File: src/rtl/pll_reset_sequencer_if.sv
// Signal bundle between the PLL lock flags, the reset sequencer and the domain resets.
interface pll_reset_sequencer_if #(
  parameter int unsigned NUM_LOCKS   = 1,
  parameter int unsigned NUM_DOMAINS = 2
);
  logic [NUM_LOCKS-1:0]   pll_locked;
  logic                   sw_reset_req;
  logic                   pll_rst;
  logic [NUM_DOMAINS-1:0] domain_reset;
  logic                   all_ready;
  logic [7:0]             relock_count;
  logic [7:0]             timeout_count;

  modport master (
    output pll_locked, sw_reset_req,
    input  pll_rst, domain_reset, all_ready, relock_count, timeout_count
  );

  modport slave (
    input  pll_locked, sw_reset_req,
    output pll_rst, domain_reset, all_ready, relock_count, timeout_count
  );
endinterface

File: src/rtl/pll_reset_sequencer.sv
// Holds PLLs in reset, waits for stable lock, then releases domain resets in staggered order.
// Re-arms on lock loss or software request; counts relocks and lock timeouts.
module pll_reset_sequencer #(
  parameter int unsigned NUM_LOCKS           = 1,
  parameter int unsigned NUM_DOMAINS         = 2,
  parameter int unsigned PLL_RST_CYCLES      = 16,
  parameter int unsigned LOCK_STABLE_CYCLES  = 256,
  parameter int unsigned STAGE_DELAY_CYCLES  = 32,
  parameter int unsigned LOCK_TIMEOUT_CYCLES = 65536
) (
  input logic                  sys_clock,
  input logic                  reset_n,
  pll_reset_sequencer_if.slave bus
);

  localparam int unsigned RST_W = $clog2(PLL_RST_CYCLES + 1);
  localparam int unsigned STB_W = $clog2(LOCK_STABLE_CYCLES + 1);
  localparam int unsigned STG_W = $clog2(STAGE_DELAY_CYCLES + 1);
  localparam int unsigned TO_W  = (LOCK_TIMEOUT_CYCLES > 0) ? $clog2(LOCK_TIMEOUT_CYCLES + 1) : 1;
  localparam bit          TO_EN = (LOCK_TIMEOUT_CYCLES != 0);

  localparam logic [RST_W-1:0] RST_LAST = RST_W'(PLL_RST_CYCLES - 1);
  localparam logic [STB_W-1:0] STB_LAST = STB_W'(LOCK_STABLE_CYCLES - 1);
  localparam logic [STG_W-1:0] STG_LAST = STG_W'(STAGE_DELAY_CYCLES - 1);
  localparam logic [TO_W-1:0]  TO_LAST  = TO_W'(TO_EN ? LOCK_TIMEOUT_CYCLES - 1 : 0);

  localparam logic [NUM_DOMAINS-1:0] ALL_ON    = '1;
  localparam logic [NUM_DOMAINS-1:0] FIRST_REL = ALL_ON << 1;

  typedef enum logic [1:0] {
    S_PLL_RST,
    S_WAIT_LOCK,
    S_RELEASE,
    S_RUN
  } state_t;

  state_t                 r_state, w_state;
  logic [NUM_LOCKS-1:0]   r_sync1, r_sync2;
  logic [RST_W-1:0]       r_rst_cnt, w_rst_cnt;
  logic [STB_W-1:0]       r_stable_cnt, w_stable_cnt;
  logic [TO_W-1:0]        r_timeout_cnt, w_timeout_cnt;
  logic [STG_W-1:0]       r_stage_cnt, w_stage_cnt;
  logic                   r_pll_rst, w_pll_rst;
  logic [NUM_DOMAINS-1:0] r_domain_reset, w_domain_reset;
  logic                   r_all_ready, w_all_ready;
  logic [7:0]             r_relock_count, w_relock_count;
  logic [7:0]             r_timeout_count, w_timeout_count;
  logic                   w_lock_ok;

  always_ff @(posedge sys_clock or negedge reset_n) begin
    if (!reset_n) begin
      r_sync1 <= '0;
      r_sync2 <= '0;
    end else begin
      r_sync1 <= bus.pll_locked;
      r_sync2 <= r_sync1;
    end
  end

  assign w_lock_ok = &r_sync2;

  always_ff @(posedge sys_clock or negedge reset_n) begin
    if (!reset_n) begin
      r_state         <= S_PLL_RST;
      r_rst_cnt       <= '0;
      r_stable_cnt    <= '0;
      r_timeout_cnt   <= '0;
      r_stage_cnt     <= '0;
      r_pll_rst       <= 1'b1;
      r_domain_reset  <= '1;
      r_all_ready     <= 1'b0;
      r_relock_count  <= '0;
      r_timeout_count <= '0;
    end else begin
      r_state         <= w_state;
      r_rst_cnt       <= w_rst_cnt;
      r_stable_cnt    <= w_stable_cnt;
      r_timeout_cnt   <= w_timeout_cnt;
      r_stage_cnt     <= w_stage_cnt;
      r_pll_rst       <= w_pll_rst;
      r_domain_reset  <= w_domain_reset;
      r_all_ready     <= w_all_ready;
      r_relock_count  <= w_relock_count;
      r_timeout_count <= w_timeout_count;
    end
  end

  // Domain resets release by shifting zeros in from bit 0, so release order cannot be violated.
  always_comb begin
    w_state         = r_state;
    w_rst_cnt       = r_rst_cnt;
    w_stable_cnt    = r_stable_cnt;
    w_timeout_cnt   = r_timeout_cnt;
    w_stage_cnt     = r_stage_cnt;
    w_pll_rst       = r_pll_rst;
    w_domain_reset  = r_domain_reset;
    w_all_ready     = r_all_ready;
    w_relock_count  = r_relock_count;
    w_timeout_count = r_timeout_count;

    case (r_state)
      S_PLL_RST: begin
        w_pll_rst      = 1'b1;
        w_domain_reset = '1;
        w_all_ready    = 1'b0;
        if (r_rst_cnt == RST_LAST) begin
          w_state       = S_WAIT_LOCK;
          w_pll_rst     = 1'b0;
          w_rst_cnt     = '0;
          w_stable_cnt  = '0;
          w_timeout_cnt = '0;
        end else begin
          w_rst_cnt = r_rst_cnt + 1'b1;
        end
      end

      S_WAIT_LOCK: begin
        if (w_lock_ok && (r_stable_cnt == STB_LAST)) begin
          w_domain_reset = FIRST_REL;
          w_stable_cnt   = '0;
          w_timeout_cnt  = '0;
          w_stage_cnt    = '0;
          if (NUM_DOMAINS == 1) begin
            w_state     = S_RUN;
            w_all_ready = 1'b1;
          end else begin
            w_state = S_RELEASE;
          end
        end else if (TO_EN && (r_timeout_cnt == TO_LAST)) begin
          w_state         = S_PLL_RST;
          w_pll_rst       = 1'b1;
          w_rst_cnt       = '0;
          w_stable_cnt    = '0;
          w_timeout_cnt   = '0;
          w_timeout_count = (r_timeout_count == 8'hFF) ? r_timeout_count : r_timeout_count + 8'd1;
        end else begin
          w_stable_cnt = w_lock_ok ? r_stable_cnt + 1'b1 : '0;
          if (TO_EN) begin
            w_timeout_cnt = r_timeout_cnt + 1'b1;
          end
        end
      end

      S_RELEASE, S_RUN: begin
        if (!w_lock_ok) begin
          w_state        = S_PLL_RST;
          w_pll_rst      = 1'b1;
          w_domain_reset = '1;
          w_all_ready    = 1'b0;
          w_rst_cnt      = '0;
          w_relock_count = (r_relock_count == 8'hFF) ? r_relock_count : r_relock_count + 8'd1;
        end else if (bus.sw_reset_req) begin
          w_state        = S_WAIT_LOCK;
          w_domain_reset = '1;
          w_all_ready    = 1'b0;
          w_stable_cnt   = '0;
          w_timeout_cnt  = '0;
        end else if (r_state == S_RELEASE) begin
          if (r_stage_cnt == STG_LAST) begin
            w_domain_reset = r_domain_reset << 1;
            w_stage_cnt    = '0;
            if (w_domain_reset == '0) begin
              w_state     = S_RUN;
              w_all_ready = 1'b1;
            end
          end else begin
            w_stage_cnt = r_stage_cnt + 1'b1;
          end
        end
      end

      default: w_state = S_PLL_RST;
    endcase
  end

  assign bus.pll_rst       = r_pll_rst;
  assign bus.domain_reset  = r_domain_reset;
  assign bus.all_ready     = r_all_ready;
  assign bus.relock_count  = r_relock_count;
  assign bus.timeout_count = r_timeout_count;

endmodule

File: src/flat_wrapper.sv
// flat-port wrapper written by rule: the top's interface ports become plain ports
module pll_reset_sequencer_flat 
#(
  parameter int unsigned NUM_LOCKS           = 1,
  parameter int unsigned NUM_DOMAINS         = 2,
  parameter int unsigned PLL_RST_CYCLES      = 16,
  parameter int unsigned LOCK_STABLE_CYCLES  = 256,
  parameter int unsigned STAGE_DELAY_CYCLES  = 32,
  parameter int unsigned LOCK_TIMEOUT_CYCLES = 65536
)
  (sys_clock, reset_n, bus_pll_locked, bus_sw_reset_req, bus_pll_rst, bus_domain_reset, bus_all_ready, bus_relock_count, bus_timeout_count);
  pll_reset_sequencer_if #(.NUM_LOCKS(NUM_LOCKS), .NUM_DOMAINS(NUM_DOMAINS)) bus_i ();
  input logic sys_clock;
  input logic reset_n;
  input wire logic [$bits(bus_i.pll_locked)-1:0] bus_pll_locked;
  input wire logic [$bits(bus_i.sw_reset_req)-1:0] bus_sw_reset_req;
  output wire logic [$bits(bus_i.pll_rst)-1:0] bus_pll_rst;
  output wire logic [$bits(bus_i.domain_reset)-1:0] bus_domain_reset;
  output wire logic [$bits(bus_i.all_ready)-1:0] bus_all_ready;
  output wire logic [$bits(bus_i.relock_count)-1:0] bus_relock_count;
  output wire logic [$bits(bus_i.timeout_count)-1:0] bus_timeout_count;
  assign bus_i.pll_locked = bus_pll_locked;
  assign bus_i.sw_reset_req = bus_sw_reset_req;
  assign bus_pll_rst = bus_i.pll_rst;
  assign bus_domain_reset = bus_i.domain_reset;
  assign bus_all_ready = bus_i.all_ready;
  assign bus_relock_count = bus_i.relock_count;
  assign bus_timeout_count = bus_i.timeout_count;
  pll_reset_sequencer #(.NUM_LOCKS(NUM_LOCKS), .NUM_DOMAINS(NUM_DOMAINS), .PLL_RST_CYCLES(PLL_RST_CYCLES), .LOCK_STABLE_CYCLES(LOCK_STABLE_CYCLES), .STAGE_DELAY_CYCLES(STAGE_DELAY_CYCLES), .LOCK_TIMEOUT_CYCLES(LOCK_TIMEOUT_CYCLES)) u_core (.sys_clock(sys_clock), .reset_n(reset_n), .bus(bus_i));
endmodule
File: config.mk
export PLATFORM = asap7
export DESIGN_NAME = pll_reset_sequencer_flat
export DESIGN_NICKNAME = d
export VERILOG_FILES = /design/src/rtl/pll_reset_sequencer_if.sv /design/src/rtl/pll_reset_sequencer.sv /design/src/flat_wrapper.sv
export SDC_FILE = /design/constraint.sdc
export NUM_CORES = 1
export LEC_CHECK = 0
export ABC_AREA = 1
export BUFFER_PORTS_ARGS = -buffer_cell BUFx2_ASAP7_75t_R
export CORE_MARGIN = 0.75
export CORE_UTILIZATION = 61
export CORNER = TC
export CTS_BUF_LIST = BUFx8_ASAP7_75t_R BUFx16f_ASAP7_75t_R
export DETAILED_ROUTE_END_ITERATION = 10
export GPL_TIMING_DRIVEN = 0
export PLACE_DENSITY = 0.91
export SYNTH_ARGS = -nofsm -noshare
export SYNTH_HDL_FRONTEND = slang
export SYNTH_SLANG_ARGS = --single-unit
File: constraint.sdc
# times in ps, capacitances in fF
create_clock -name sys_clock -period 320 [get_ports sys_clock]
set_clock_uncertainty 15 [all_clocks]
set_input_delay 0 -clock sys_clock [delete_from_list [all_inputs] [get_ports sys_clock]]
set_output_delay 0 -clock sys_clock [all_outputs]
set_load 0.5 [all_outputs]
File: asap7_excerpts/config.mk
# Excerpt of asap7/config.mk
# The design's config.mk overrides what is set with ?=.
export DONT_USE_CELLS          = *x1p*_ASAP7* *xp*_ASAP7*
export DONT_USE_CELLS          += SDF* ICG*
export PLACE_DENSITY ?= 0.60
export MIN_ROUTING_LAYER       ?= M2
export MIN_CLK_ROUTING_LAYER   ?= M4
export MAX_ROUTING_LAYER       ?= M7
File: asap7_excerpts/tech.lef
# Excerpt of asap7/lef/asap7_tech_1x_201209.lef
LAYER M2
  TYPE ROUTING ;
  DIRECTION HORIZONTAL ;
  WIDTH 0.018 ;
  PITCH 0.045 0.036 ;
END M2
LAYER M3
  TYPE ROUTING ;
  DIRECTION VERTICAL ;
  PITCH 0.036 ;
  WIDTH 0.018 ;
END M3
LAYER M4
  TYPE ROUTING ;
  DIRECTION HORIZONTAL ;
  PITCH 0.048 ;
  WIDTH 0.024 ;
END M4
LAYER M5
  TYPE ROUTING ;
  DIRECTION VERTICAL ;
  PITCH 0.048 ;
  WIDTH 0.024 ;
END M5
LAYER M6
  TYPE ROUTING ;
  DIRECTION HORIZONTAL ;
  PITCH 0.064 ;
  WIDTH 0.032 ;
END M6
LAYER M7
  TYPE ROUTING ;
  DIRECTION VERTICAL ;
  PITCH 0.064 ;
  WIDTH 0.032 ;
  TYPE ROUTING ;
  DIRECTION VERTICAL ;
END M7
# Excerpt of asap7/lef/asap7sc7p5t_28_R_1x_220121a.lef
SITE asap7sc7p5t
  CLASS CORE ;
  SIZE 0.054 BY 0.270 ;
END asap7sc7p5t
File: asap7_excerpts/setRC.tcl
# Excerpt of asap7/setRC.tcl
# kohm/um and fF/um, for estimates until the routed wires are extracted.
set_layer_rc -layer M2 -resistance 4.62311E-02 -capacitance 1.84542E-01
set_layer_rc -layer M3 -resistance 3.63251E-02 -capacitance 1.53955E-01
set_layer_rc -layer M4 -resistance 2.03083E-02 -capacitance 1.89434E-01
set_layer_rc -layer M5 -resistance 1.93005E-02 -capacitance 1.71593E-01
set_layer_rc -layer M6 -resistance 1.18619E-02 -capacitance 1.76146E-01
set_layer_rc -layer M7 -resistance 1.25311E-02 -capacitance 1.47030E-01
set_wire_rc -signal -resistance 3.23151E-02 -capacitance 1.73323E-01
set_wire_rc -clock -resistance 5.13971E-02 -capacitance 1.44549E-01
File: asap7_excerpts/cells.lib
/* Excerpt of the cell library that the flow read, with its values unchanged. Cells: for some kinds
   of gate, the type with the most instances after synthesis of run 1. Some cells of the worst setup
   path after synthesis of run 1 are included. Some of that path's arcs have their delay table, with
   only the index points near the path's slews and loads. Of an arc's conditions, only those that
   set its delay on the path are kept. The other tables are samples, cut to their first index
   points. All files have the units and conditions of the first. Other cells, attributes and tables
   are omitted. */
/* asap7/lib/NLDM/asap7sc7p5t_INVBUF_RVT_TT_nldm_220122.lib.gz */
library (asap7sc7p5t_INVBUF_RVT_TT_nldm_211120) {
  delay_model : table_lookup;
  capacitive_load_unit (1,ff);
  leakage_power_unit : "1pW";
  time_unit : "1ps";
  voltage_unit : "1V";
  input_threshold_pct_fall : 50;
  input_threshold_pct_rise : 50;
  nom_temperature : 25;
  nom_voltage : 0.7;
  output_threshold_pct_fall : 50;
  output_threshold_pct_rise : 50;
  slew_lower_threshold_pct_fall : 10;
  slew_lower_threshold_pct_rise : 10;
  slew_upper_threshold_pct_fall : 90;
  slew_upper_threshold_pct_rise : 90;
  operating_conditions (PVT_0P7V_25C) {
    process : 1;
    temperature : 25;
    voltage : 0.7;
  }
  lu_table_template (delay_template_7x7_x1) {
    variable_1 : input_net_transition;
    variable_2 : total_output_net_capacitance;
  }
  cell (BUFx6f_ASAP7_75t_R) {
    area : 0.1458;
    pin (Y) {
      direction : output;
      function : "A";
      max_capacitance : 184.32;
      timing () {
        related_pin : "A";
        timing_sense : positive_unate;
        timing_type : combinational;
        cell_fall (delay_template_7x7_x1) {
          index_1 ("20, 40, 80");
          index_2 ("5.76, 11.52");
          values ( \
            "23.4789, 27.2467", \
            "29.6023, 33.501", \
            "38.1133, 42.1747" \
          );
        }
      }
    }
    pin (A) {
      direction : input;
      capacitance : 1.20287;
      rise_capacitance : 1.20169;
      fall_capacitance : 1.20287;
    }
  }
  cell (INVx1_ASAP7_75t_R) {
    area : 0.04374;
    leakage_power () {
      value : 51.1588;
    }
    pin (Y) {
      direction : output;
      function : "!A";
      max_capacitance : 46.08;
    }
    pin (A) {
      direction : input;
      capacitance : 0.619928;
      rise_capacitance : 0.619928;
      fall_capacitance : 0.619647;
    }
  }
}
/* asap7/lib/NLDM/asap7sc7p5t_OA_RVT_TT_nldm_211120.lib.gz */
library (asap7sc7p5t_OA_RVT_TT_nldm_211120) {
  lu_table_template (delay_template_7x7_x1) {
    variable_1 : input_net_transition;
    variable_2 : total_output_net_capacitance;
  }
  cell (OAI22x1_ASAP7_75t_R) {
    area : 0.1458;
    pin (Y) {
      direction : output;
      function : "(!A1 * !A2) + (!B1 * !B2)";
      max_capacitance : 46.08;
      timing () {
        related_pin : "A2";
        timing_sense : negative_unate;
        timing_type : combinational;
        when : "(!A1 * B1 * !B2)";
        cell_rise (delay_template_7x7_x1) {
          index_1 ("10, 20");
          index_2 ("0.72, 1.44, 2.88");
          values ( \
            "11.6709, 14.6971, 20.5406", \
            "14.684, 17.8365, 23.6511" \
          );
        }
      }
    }
    pin (A1) {
      direction : input;
      capacitance : 1.07027;
      rise_capacitance : 1.05422;
      fall_capacitance : 1.07027;
    }
    pin (A2) {
      direction : input;
      capacitance : 1.2082;
      rise_capacitance : 1.2082;
      fall_capacitance : 1.20629;
    }
    pin (B1) {
      direction : input;
      capacitance : 0.978748;
      rise_capacitance : 0.977069;
      fall_capacitance : 0.978748;
    }
    pin (B2) {
      direction : input;
      capacitance : 1.12179;
      rise_capacitance : 1.12179;
      fall_capacitance : 1.1063;
    }
  }
}
/* asap7/lib/NLDM/asap7sc7p5t_SEQ_RVT_TT_nldm_220123.lib */
library (asap7sc7p5t_SEQ_RVT_TT_nldm_220123) {
  power_lut_template (passive_power_template_7x1) {
    variable_1 : input_transition_time;
  }
  cell (DFFASRHQNx1_ASAP7_75t_R) {
    area : 0.37908;
    leakage_power () {
      value : 288.555;
    }
    pin (QN) {
      direction : output;
      function : "IQN";
      max_capacitance : 46.08;
    }
    pin (CLK) {
      direction : input;
      capacitance : 0.462899;
      rise_capacitance : 0.462899;
      fall_capacitance : 0.461096;
      internal_power () {
        when : "(!D * !RESETN * !SETN * !QN)";
        rise_power (passive_power_template_7x1) {
          index_1 ("5, 10");
          values ( \
            "0.267014, 0.264108" \
          );
        }
      }
    }
    pin (D) {
      direction : input;
      capacitance : 0.561679;
      rise_capacitance : 0.561679;
      fall_capacitance : 0.558755;
    }
    pin (RESETN) {
      direction : input;
      capacitance : 0.73979;
      rise_capacitance : 0.73979;
      fall_capacitance : 0.737324;
    }
    pin (SETN) {
      direction : input;
      capacitance : 1.07945;
      rise_capacitance : 1.07724;
      fall_capacitance : 1.07945;
    }
    ff (IQN,IQNN) {
      clear : "!SETN";
      clocked_on : "CLK";
      next_state : "!D";
      preset : "!RESETN";
    }
  }
}
/* asap7/lib/NLDM/asap7sc7p5t_SIMPLE_RVT_TT_nldm_211120.lib.gz */
library (asap7sc7p5t_SIMPLE_RVT_TT_nldm_211120) {
  lu_table_template (delay_template_7x7_x1) {
    variable_1 : input_net_transition;
    variable_2 : total_output_net_capacitance;
  }
  power_lut_template (power_template_7x7_x1) {
    variable_1 : input_transition_time;
    variable_2 : total_output_net_capacitance;
  }
  cell (NAND2x1_ASAP7_75t_R) {
    area : 0.08748;
    leakage_power () {
      value : 91.2355;
    }
    pin (Y) {
      direction : output;
      function : "(!A) + (!B)";
      max_capacitance : 46.08;
      internal_power () {
        related_pin : "B";
        rise_power (power_template_7x7_x1) {
          index_1 ("5, 10, 20");
          index_2 ("0.72, 1.44, 2.88");
          values ( \
            "0.193895, 0.201608, 0.207855", \
            "0.186267, 0.19231, 0.1993", \
            "0.178721, 0.183319, 0.190284" \
          );
        }
      }
    }
    pin (A) {
      direction : input;
      capacitance : 0.990183;
      rise_capacitance : 0.990183;
      fall_capacitance : 0.953971;
    }
    pin (B) {
      direction : input;
      capacitance : 0.990331;
      rise_capacitance : 0.988843;
      fall_capacitance : 0.990331;
    }
  }
  cell (NAND2x2_ASAP7_75t_R) {
    area : 0.1458;
    pin (Y) {
      direction : output;
      function : "(!A) + (!B)";
      max_capacitance : 92.16;
      timing () {
        related_pin : "B";
        timing_sense : negative_unate;
        timing_type : combinational;
        cell_fall (delay_template_7x7_x1) {
          index_1 ("20, 40");
          index_2 ("5.76, 11.52, 23.04");
          values ( \
            "17.8812, 26.0806, 42.7069", \
            "23.338, 32.9277, 49.4609" \
          );
        }
      }
    }
    pin (A) {
      direction : input;
      capacitance : 1.92205;
      rise_capacitance : 1.92205;
      fall_capacitance : 1.84754;
    }
    pin (B) {
      direction : input;
      capacitance : 2.03952;
      rise_capacitance : 2.03814;
      fall_capacitance : 2.03952;
    }
  }
  cell (NOR2x1_ASAP7_75t_R) {
    area : 0.08748;
    leakage_power () {
      value : 82.0628;
    }
    pin (Y) {
      direction : output;
      function : "(!A * !B)";
      max_capacitance : 46.08;
    }
    pin (A) {
      direction : input;
      capacitance : 1.00136;
      rise_capacitance : 0.963743;
      fall_capacitance : 1.00136;
    }
    pin (B) {
      direction : input;
      capacitance : 1.01718;
      rise_capacitance : 1.01718;
      fall_capacitance : 1.01471;
    }
  }
  cell (NOR2x2_ASAP7_75t_R) {
    area : 0.1458;
    pin (Y) {
      direction : output;
      function : "(!A * !B)";
      max_capacitance : 92.16;
      timing () {
        related_pin : "B";
        timing_sense : negative_unate;
        timing_type : combinational;
        cell_rise (delay_template_7x7_x1) {
          index_1 ("10, 20, 40, 80");
          index_2 ("5.76, 11.52, 23.04");
          values ( \
            "18.6496, 29.9308, 52.5435", \
            "21.7877, 33.1574, 55.6265", \
            "27.949, 39.6375, 62.1807", \
            "36.6688, 52.0416, 75.9927" \
          );
        }
      }
    }
    pin (A) {
      direction : input;
      capacitance : 1.93079;
      rise_capacitance : 1.86264;
      fall_capacitance : 1.93079;
    }
    pin (B) {
      direction : input;
      capacitance : 2.05083;
      rise_capacitance : 2.05083;
      fall_capacitance : 2.04352;
    }
  }
}
### Word-level counts from Yosys, hierarchy flattened

Cells that the tools add are included.
Widths: inputs -> output; s select.

* add/subtract/negate cells: 6
* multipliers: 0
* div/mod/pow operators: 0
* order comparisons: 0
* equal/unequal tests: 22
* shifts and indexed selects: 0
* muxes and demuxes: 50
* bitwise operators: 4
* reductions and logical operators: 14

Operator list (number)
* $mux 17: 5
* $mux 9: 6
* $pmux 17 s3: 1
* $mux 6: 5
* $pmux 9 s3: 1
* $mux 2: 13
* $mux 5: 4
* $add 17x1->17 const B: 1
* $eq 17x16->1 const B: 1
* $add 8x1->8 const B: 2
* $eq 8x8->1 const B: 2
* $pmux 5 s3: 1
* $ne 4x4->1 const B: 3
* $pmux 2 s3: 2
* $pmux 6 s2: 1
* $reduce_and 3->1: 4
* $ne 2x1->1 const B: 5
* $reduce_and 5->1: 2
* $add 9x1->9 const B: 1
* $eq 9x8->1 const B: 1
* $mux 1: 9
* $ne 2x2->1 const B: 4
* $reduce_and 4->1: 2
* $add 6x1->6 const B: 1
* 13 further kinds: 19

* bits in registers: 61
* latch bits: 0
* RAM bits: 0
* memory bits (read-only): 0
* input bits: 4
* word-level logic and storage cells: 108
* memories kept: 0

### Longest topological paths before layout

Gate-level depths: netlist of run 1.

* depth in word-level cells: 7
* depth in mapped cells: 8
* mapped depth without buffers: 8

### Worst setup path before layout of run 1

OpenSTA, ideal clock, no wires.

* path type: register to register
* from: reg u_core.r_state[1]
* to: reg u_core.r_stable_cnt[7]
* arrival time: 251.9 ps
* path slack: 25.2 ps
* cell stages (with the launch flop): 9
* path buffers: 2
* cells stage by stage: DFFASRHQNx1 > INVx3 > NOR2x2 > INVx3 > AOI21x1 > BUFx6f > NAND2x2 > BUFx6f > OAI22x1

* cells in the longest elaborated chain, start to end: 4
* elaborated cells between the ends (all ways): 10
* those cells by class: eq/ne (6); mux (1); reduce/logical (3)

RTL lines
* from (decl): RTL line pll_reset_sequencer.sv:37 `state_t r_state, w_state;`
* from (signal assigned): RTL line pll_reset_sequencer.sv:75 `r_state <= w_state;`
* $eq 2x2->1: RTL line pll_reset_sequencer.sv:101 `case (r_state)`
* $reduce_or 2->1: RTL line pll_reset_sequencer.sv:101
* $ne 2x2->1 (no source line) or $ne 2x1->1 (tied branches)
* $reduce_and 3->1 (no source line)
* to (signal assigned): RTL line pll_reset_sequencer.sv:77 `r_stable_cnt <= w_stable_cnt;`
* to (decl): RTL line pll_reset_sequencer.sv:40 `logic [STB_W-1:0] r_stable_cnt, w_stable_cnt;`

Several ways; a longest one is shown, not always the timed one.
A chain may end at the register's enable or synchronous reset.

### Worst setup path after layout of run 1

* from: reg u_core.r_stable_cnt[0]
* to: reg u_core.r_stage_cnt[1]

* cells in the longest elaborated chain, start to end: 4

RTL lines
* $eq 9x8->1: RTL line pll_reset_sequencer.sv:118 `if (w_lock_ok && (r_stable_cnt == STB_LAST)) begin`
* $logic_and 1x1->1: RTL line pll_reset_sequencer.sv:118
* $ne 2x1->1 (no source line)
* $reduce_and 5->1 (no source line)
* to (signal assigned): RTL line pll_reset_sequencer.sv:79 `r_stage_cnt <= w_stage_cnt;`
* to (decl): RTL line pll_reset_sequencer.sv:42 `logic [STG_W-1:0] r_stage_cnt, w_stage_cnt;`

No other way between the ends.

### Use of the excerpt's cells after synthesis of run 1

Cells by type
* DFFASRHQNx1: number 61, total area 23.124 sq um
* INVx1: number 58, total area 2.537 sq um
* NAND2x1: number 48, total area 4.199 sq um
* NOR2x1: number 45, total area 3.937 sq um
* OAI22x1: number 19, total area 2.770 sq um
* NOR2x2: number 9, total area 1.312 sq um
* BUFx6f: number 6, total area 0.875 sq um
* NAND2x2: number 4, total area 0.583 sq um
* types not in the excerpt (21): number 145, total area 17.700 sq um
* total: number 395, total area 57.037 sq um

### Cell delays on the worst setup path before layout of run 1

OpenSTA, ideal clock, no wires.

* path type: register to register
* launch clock arrival: 0.0 ps

Arcs
* DFFASRHQNx1: arc CLK to QN, edges rise to rise, input slew 0.0 ps, fanout 5, load capacitance 5.68 fF, arc delay 77.0 ps
* INVx3: arc A to Y, edges rise to fall, input slew 62.6 ps, fanout 6, load capacitance 5.37 fF, arc delay 22.9 ps
* NOR2x2: arc B to Y, edges fall to rise, input slew 25.9 ps, fanout 8, load capacitance 8.20 fF, arc delay 28.4 ps
* INVx3: arc A to Y, edges rise to fall, input slew 44.3 ps, fanout 4, load capacitance 5.26 fF, arc delay 19.7 ps
* AOI21x1: arc B to Y, edges fall to rise, input slew 22.0 ps, fanout 1, load capacitance 1.20 fF, arc delay 17.4 ps
* BUFx6f: arc A to Y, edges rise to rise, input slew 21.4 ps, fanout 8, load capacitance 10.67 fF, arc delay 26.1 ps
* NAND2x2: arc B to Y, edges rise to fall, input slew 20.0 ps, fanout 5, load capacitance 6.11 fF, arc delay 18.4 ps
* BUFx6f: arc A to Y, edges fall to fall, input slew 26.3 ps, fanout 10, load capacitance 10.84 fF, arc delay 28.8 ps
* OAI22x1: arc A2 to Y, edges fall to rise, input slew 17.3 ps, fanout 1, load capacitance 0.56 fF, arc delay 13.2 ps

* arrival time: 251.9 ps
* data required time: 277.2 ps
* path slack: 25.2 ps

==> results.sh, run 1 <==
export IMPL_p_int_mw=0.238
export IMPL_drive_above_1_share_pct=22.5
export IMPL_finalSetupTns_ps=0
export IMPL_min_period_ps=308
export IMPL_avgSynthCellArea_sq_um=0.144
export IMPL_power_density_nw_per_um2=5070
export IMPL_drc=0
export IMPL_worst_path_buf_inv=0
export IMPL_wl_microns=873
export IMPL_violations="negative hold slack"
export IMPL_crit_required_ps=339
export IMPL_cpLargestDelayFamily="simple AND/OR/NAND/NOR gates"
export IMPL_grt_setup_unrepaired="false"
export IMPL_synth_cells=395
export IMPL_io_pins=24
export IMPL_die_width_microns=11.2
export IMPL_firstDrtPassIters=4
export IMPL_ys_types=29
export IMPL_syn_to_final_growth_pct=15.6
export IMPL_synth_simple_area_share_pct=30.3
export IMPL_synth_xor_area_share_pct=7.31
export IMPL_synth_comb_area_leader="simple AND/OR/NAND/NOR gates"
export IMPL_synth_area_top_cells="DFFASRHQNx1, NAND2x1, NOR2x1"
export IMPL_grt_max_degree=62
export IMPL_htree_levels=3
export IMPL_drt_iter0_drc=46
export IMPL_cap_violations=0
export IMPL_grt_pass1_wl_mm=1.54
export IMPL_critPathMaxStageDelay_ps=76
export IMPL_async_reset_ff_share_pct=100
export IMPL_numCtsBuffers=9
export IMPL_fin_crit_sh_pct=96.3
export IMPL_synth_cell_area_sq_um=57.0
export IMPL_synth_compound_area_share_pct=15.1
export IMPL_clock_power_share_pct=54.2
export IMPL_ant_nets=0
export IMPL_fin_ws_ps=11.8
export IMPL_synth_seq_cells=61
export IMPL_die_h_microns=11.2
export IMPL_wl_per_cell_microns=1.53
export IMPL_synthAdderAreaFrac_pct=0
export IMPL_dpl_cell_area_sq_um=63.4
export IMPL_crit_fanout=10
export IMPL_clk_pin_slew_ps=14
export IMPL_finalInstanceArea_sq_um=65.9
export IMPL_pwr_share_seq_pct=40.7
export IMPL_synth_flop_cell="DFFASRHQNx1"
export IMPL_grt_usage_pct=9.47
export IMPL_max_freq_ghz=3.24
export IMPL_initial_core_util_pct=62.8
export IMPL_final_max_slew_viol_count=0
export IMPL_root_buffer="BUFx8"
export IMPL_nFillCells=464
export IMPL_crit_path_end_kind="flop"
export IMPL_cts_sinks=61
export IMPL_p_leak_nw=52.2
export IMPL_fin_hold_ws_ps=-3.47
export IMPL_coreArea_sq_um=90.8
export IMPL_total_power_mw=0.335
export IMPL_switching_share_pct=28.8
export IMPL_hold_viol_final=2
export IMPL_synth_top_cell_by_area="DFFASRHQNx1"
export IMPL_crit_chain="NOR2x2 -> NAND2x2 -> NOR3x1 -> NAND2x1 -> OAI21x1 -> OR2x2 -> NAND2x1"
export IMPL_power_frac_comb_pct=5.1
export IMPL_grt_ovfl_total=0
export IMPL_clockBufferDepth=2
export IMPL_seqCellArea_sq_um=23.1
export IMPL_max_slew_margin_pct=10.5
export IMPL_p_sw_mw=0.0964
export IMPL_setup_violations=0
export IMPL_fin_nets=501
export IMPL_vdd_ir_drop_worst_v=0.00208
export IMPL_dp_worst_setup_slack_ps=-1.74
export IMPL_grt_pass1_vias=3543
export IMPL_detailed_place_hpwl_microns=655
export IMPL_crit_type="flop to flop"
export IMPL_seq_area_frac_synth_pct=40.5
export IMPL_status="finished with violations"
export IMPL_synth_top_area_share_pct=40.5
export IMPL_hold_class="input port to asynchronous set/reset pin"
export IMPL_worstPathArrival_ps=327
export IMPL_port_buffers=23
export IMPL_worst_slew_pin_slew_ps=287
export IMPL_yosysWarnings=1
export IMPL_rows=35
export IMPL_crit_path_start_kind="flop"
export IMPL_post_cts_resized=0
export IMPL_via_per_inst=6.20
export IMPL_place_congestion=0.562
export IMPL_route_vias_total=3545
export IMPL_crit_path_frequent_cell="NAND2x1"
export IMPL_cts_tree="built"
export IMPL_worstSkewPairLatency_ps=52
export IMPL_cp_slowest_cell="DFFASRHQNx1"
export IMPL_multi_input_area_sq_um=30.0
export IMPL_num_antenna_cells=0
export IMPL_die_area_sq_um=125
[per-stage QoR]
step	instances	util [%]	hold slack (ps)
finish	572	72.6	-3.47
global placement	548	69.8	-9.59
global route	572	72.6	0.642
floorplan	455	-	-41.7
CTS	572	72.6	0.122
detailed placement	548	69.8	-9.49
[what timing repair did]
item,CTS,global route
endpoints found under the hold margin,46,0
setup buffers,1,0
endpoints found under the setup margin,3,0
hold buffers,7,0
[cells in the mapped netlist, types with 2 or more instances]
| master | instances |
|---|---|
| AND2x2 | 14 |
| AND3x1 | 10 |
| AO21x1 | 9 |
| AOI21x1 | 20 |
| BUFx6f | 6 |
| DFFASRHQNx1 | 61 |
| INVx1 | 58 |
| INVx3 | 2 |
| NAND2x1 | 48 |
| NAND2x2 | 4 |
| NAND3x1 | 11 |
| NOR2x1 | 45 |
| NOR2x2 | 9 |
| NOR3x1 | 12 |
| OA21x2 | 2 |
| OAI21x1 | 19 |
| OAI22x1 | 19 |
| OR2x2 | 3 |
| OR3x1 | 9 |
| XNOR2x2 | 4 |
| XOR2x2 | 22 |
[per-layer routing]
metal	routed length [microns]	global-route usage, %	share of wire, %	vias to the layer above
M7	0	0	0	-
M6	0	0	0	0
M5	19	3.14	2.2	0
M4	60	2.44	6.9	24
M3	476	20.6	55	144
M2	316	20.0	36	1980
M1	-	-	-	1397
[layout make-up]
class	count	share of cell area, %
Tie cell	61	4.05
Inverter	61	4.16
Tap cell	70	3.10
Clock inverter	7	0.509
Multi-Input combinational cell	264	45.6
Sequential cell	61	35.1
Timing Repair Buffer	31	3.54
Buffer	8	1.64
Clock buffer	9	2.39
[state kept, by name (all words and copies together), names as in the netlist]
register                  cells
u_core.r_sync1                1
u_core.r_stage_cnt            6
u_core.bus.domain_reset       2
u_core.r_stable_cnt           9
u_core.r_rst_cnt              5
u_core.r_state                2
u_core.bus.timeout_count      8
u_core.bus.relock_count       8
u_core.r_timeout_cnt         17
u_core.bus.all_ready          1
u_core.bus.pll_rst            1
u_core.r_sync2                1
[cell families after synthesis]
group / Yosys count
AO/OA/AOI/OAI: 71
XOR/XNOR: 26
buffers and inverters: 69
flip-flops: 61
other: 1
AND/OR/NAND/NOR: 167
[cells in the final DEF (no fill, tap or decap), drive strengths merged]
master,netlist,routed
AO21,9,9
NAND3,12,12
INV,61,68
XNOR2,4,4
AND3,11,11
NOR2,54,54
XOR2,22,22
AO22,1,1
NAND2,52,52
OA21,2,2
NOR3,12,12
AOI21,20,20
AND2,14,14
OAI21,19,19
OAI22,19,19
AOI211,1,1
OR3,9,9
TIEHI,1,61
OR2,3,3
BUF,8,48
DFFASRHQN,61,61
[power groups by stage]
| stage | clock [mW] | sequential, mW | combinational [mW] |
|---|---|---|---|
| 3_5_place_dp | 0 | 0.139 | 0.0155 |
| 3_3_place_gp | 0 | 0.139 | 0.0154 |
| 5_1_grt | 0.190 | 0.136 | 0.0188 |
| 6_report | 0.181 | 0.136 | 0.0172 |
| 4_1_cts | 0.182 | 0.136 | 0.0169 |
| 2_1_floorplan | 0 | 0.139 | 0.0101 |
[worst paths after layout]
check                                                         end  cells past startpoint  slack [ps]                          startpoint
setup / recovery                u_core.r_stage_cnt[1]$_DFFE_PN0P_                      7          12  u_core.r_stable_cnt[0]$_DFFE_PN0P_
hold / removal                  u_core.r_stage_cnt[3]$_DFFE_PN0P_                      2          -3                             reset_n
setup reg to reg                u_core.r_stage_cnt[1]$_DFFE_PN0P_                      7          12  u_core.r_stable_cnt[0]$_DFFE_PN0P_
hold reg to reg                          u_core.r_sync2$_DFF_PN0_                      1          33            u_core.r_sync1$_DFF_PN0_
max in group asynchronous  u_core.bus.domain_reset[1]$_DFFE_PN1P_                      2         172                             reset_n
min in group sys_clock                   u_core.r_sync1$_DFF_PN0_                      5           2                      bus_pll_locked
No activity file was read; power rests on OpenSTA's default activity.
==> inputs of run 2 (changes only) <==
- CORE_UTILIZATION: 61 -> 42
- PLACE_DENSITY: 0.91 -> 0.7
==> run 2 against run 1 <==
Compared with the run above: the flow now finishes without violations; register-to-register slack gained 2 ps; die area grew 39%; non-clock buffer count grew 2; sequential power is essentially flat; highest routed layer unchanged.
==> results.sh, run 2 (synthesis gave the netlist of run 1 again) <==
export IMPL_cts_tree="built"
export IMPL_wl_m3_microns=452
export IMPL_dp_cells=562
export IMPL_reg_top3="u_core.r_timeout_cnt x17, u_core.r_stable_cnt x9"
export IMPL_wl_per_cell_microns=1.50
export IMPL_r2r_setup_slack_ps=14
export IMPL_cts_sinks=61
export IMPL_status="completed"
export IMPL_fin_crit_sh_pct=95.6
export IMPL_initial_core_util_pct=43.3
export IMPL_r2r_start="u_core.r_timeout_cnt[2]$_DFFE_PN0P_"
export IMPL_grtUsagem4_pct=2.60
export IMPL_via_per_inst=5.96
export IMPL_grt_setup_unrepaired="false"
export IMPL_total_power_mw=0.361
export IMPL_die_h_microns=13.2
export IMPL_min_period_ps=306
export IMPL_worst_slew_pin_slew_ps=285
export IMPL_largest_register_ffs=17
export IMPL_clk_pin_slew_ps=14
export IMPL_crit_path_end_kind="flop"
export IMPL_hold_class="input port to asynchronous set/reset pin"
export IMPL_numCtsBuffers=9
export IMPL_crit_fanout=10
export IMPL_busiest_layer="M2"
export IMPL_rows=42
export IMPL_route_vias_total=3506
export IMPL_cap_violations=0
export IMPL_io_pins=24
export IMPL_place_congestion=0.511
export IMPL_crit_chain="NOR2x2 -> NAND2x2 -> NOR2x2 -> NAND3x2 -> NAND2x2 -> BUFx6f -> OAI22x1"
export IMPL_use_m2_pct=15.1
export IMPL_hold_viol_final=0
export IMPL_critPathMaxStageDelay_ps=78
export IMPL_post_cts_resized=0
export IMPL_die_width_microns=13.2
export IMPL_layout_common_cells="DFFASRHQNx1, TIEHIx1, INVx1"
export IMPL_root_buffer="BUFx8"
export IMPL_timing_rr_end="u_core.r_timeout_cnt[8]$_DFFE_PN0P_"
export IMPL_grt_pass1_wl_mm=1.55
export IMPL_power_frac_comb_pct=4.9
export IMPL_max_slew_margin_pct=11.0
export IMPL_p_sw_mw=0.102
export IMPL_pwr_share_seq_pct=37.6
export IMPL_grt_max_degree=62
export IMPL_htree_levels=3
export IMPL_drc=0
export IMPL_clockBufferDepth=2
export IMPL_firstDrtPassIters=3
export IMPL_final_max_slew_viol_count=0
export IMPL_syn_to_final_growth_pct=17.2
export IMPL_grt_ovfl_total=0
export IMPL_power_density_nw_per_um2=5400
export IMPL_ant_nets=0
export IMPL_m3_usage_pct=14.0
export IMPL_crit_type="flop to flop"
export IMPL_crit_required_ps=337
export IMPL_largest_register="u_core.r_timeout_cnt"
export IMPL_switching_share_pct=28.2
export IMPL_p_int_mw=0.259
export IMPL_wl_microns=881
export IMPL_drive_above_1_share_pct=23.6
export IMPL_drt_iter0_drc=46
export IMPL_m4_length_microns=51
export IMPL_max_freq_ghz=3.27
export IMPL_fin_nets=503
export IMPL_worstSkewPairLatency_ps=53
export IMPL_p_leak_nw=52.9
export IMPL_vdd_ir_drop_worst_v=0.00275
export IMPL_port_buffers=23
export IMPL_crit_path_start_kind="flop"
export IMPL_num_antenna_cells=0
export IMPL_drt_m2_wl_microns=356
export IMPL_worstPathArrival_ps=323
export IMPL_grt_pass1_vias=3451
export IMPL_grt_usage_pct=6.89
export IMPL_fin_cells=588
export IMPL_detailed_place_hpwl_microns=641
export IMPL_r2r_cells=7
export IMPL_die_area_sq_um=173
export IMPL_cp_slowest_cell="DFFASRHQNx1"
export IMPL_setup_violations=0
export IMPL_coreArea_sq_um=132
export IMPL_clock_power_share_pct=57.4
## run 2: cell types whose count changed in the layout (fill, tap and decap cells not counted), sizes merged
cell	before	now
BUF	48	52
INV	68	66
## run 2: worst max path at each step
stage                                   startpoint                                      end  slack (ps)  cells past startpoint
2_1_floorplan        u_core.r_state[1]$_DFFE_PN0P_       u_core.r_stable_cnt[7]$_DFFE_PN0P_          25                      8
3_3_place_gp         u_core.r_state[1]$_DFFE_PN0P_  u_core.bus.timeout_count[0]$_DFFE_PN0P_          -1                      8
3_5_place_dp         u_core.r_state[1]$_DFFE_PN0P_  u_core.bus.timeout_count[1]$_DFFE_PN0P_        -0.1                      8
4_1_cts              u_core.r_state[1]$_DFFE_PN0P_      u_core.r_timeout_cnt[1]$_DFFE_PN0P_           2                      8
5_1_grt        u_core.r_timeout_cnt[2]$_DFFE_PN0P_  u_core.bus.timeout_count[0]$_DFFE_PN0P_           2                      7
6_report       u_core.r_timeout_cnt[2]$_DFFE_PN0P_      u_core.r_timeout_cnt[8]$_DFFE_PN0P_          14                      7
## run 2: repair_timing
item	in CTS	in global routing
endpoints found under the hold margin	45	0
setup buffers	0	2
endpoints found under the setup margin	0	28
hold buffers	8	0
## run 2: critical path: cells and delay by family (launching register included)
kind,cells,cell delay [ps]
and+or+nand+nor,5,141
DFF,1,78
buffers and inverters,1,31
AOI/OAI and AO/OA,1,15
## run 2: cell type report
type                            count  area [sq um]
Tie cell                           61          2.67
Fill cell                         699          64.8
Multi-Input combinational cell    264          30.0
Inverter                           61          2.74
Tap cell                           84          2.45
Sequential cell                    61          23.1
Clock inverter                      5         0.306
Timing Repair Buffer               33          2.49
Clock buffer                       11          1.92
Buffer                              8          1.08
## run 2: per-layer routing
layer	vias to the layer above	part of all wire (%)
M1	1400	-
M2	1979	40
M3	101	51
M4	26	5.8
M5	0	2.3
M6	0	0
M7	-	0
## run 2: power groups by stage
| stage | Sequential, mW | Combinational, mW | Clock [mW] |
|---|---|---|---|
| after floorplan | 0.139 | 0.0101 | 0 |
| after global placement | 0.139 | 0.0156 | 0 |
| after detailed placement | 0.139 | 0.0157 | 0 |
| after CTS | 0.136 | 0.0173 | 0.212 |
| after global routing | 0.136 | 0.0194 | 0.220 |
| final | 0.136 | 0.0178 | 0.207 |
## run 2: stage by stage
step                TNS [ps]  instance area [sq um]  setup WS [ps]  hold WS (ps)  utilization, %
floorplan                  0                   59.7           25.2         -41.7               -
global placement       -1.67                   63.8          -1.28         -9.44            48.4
detailed placement    -0.143                   63.8         -0.143         -9.31            48.4
CTS                        0                   66.6           1.63          11.7            50.6
global route               0                   66.8           2.41          15.5            50.8
finish                     0                   66.8           14.2          4.15            50.8
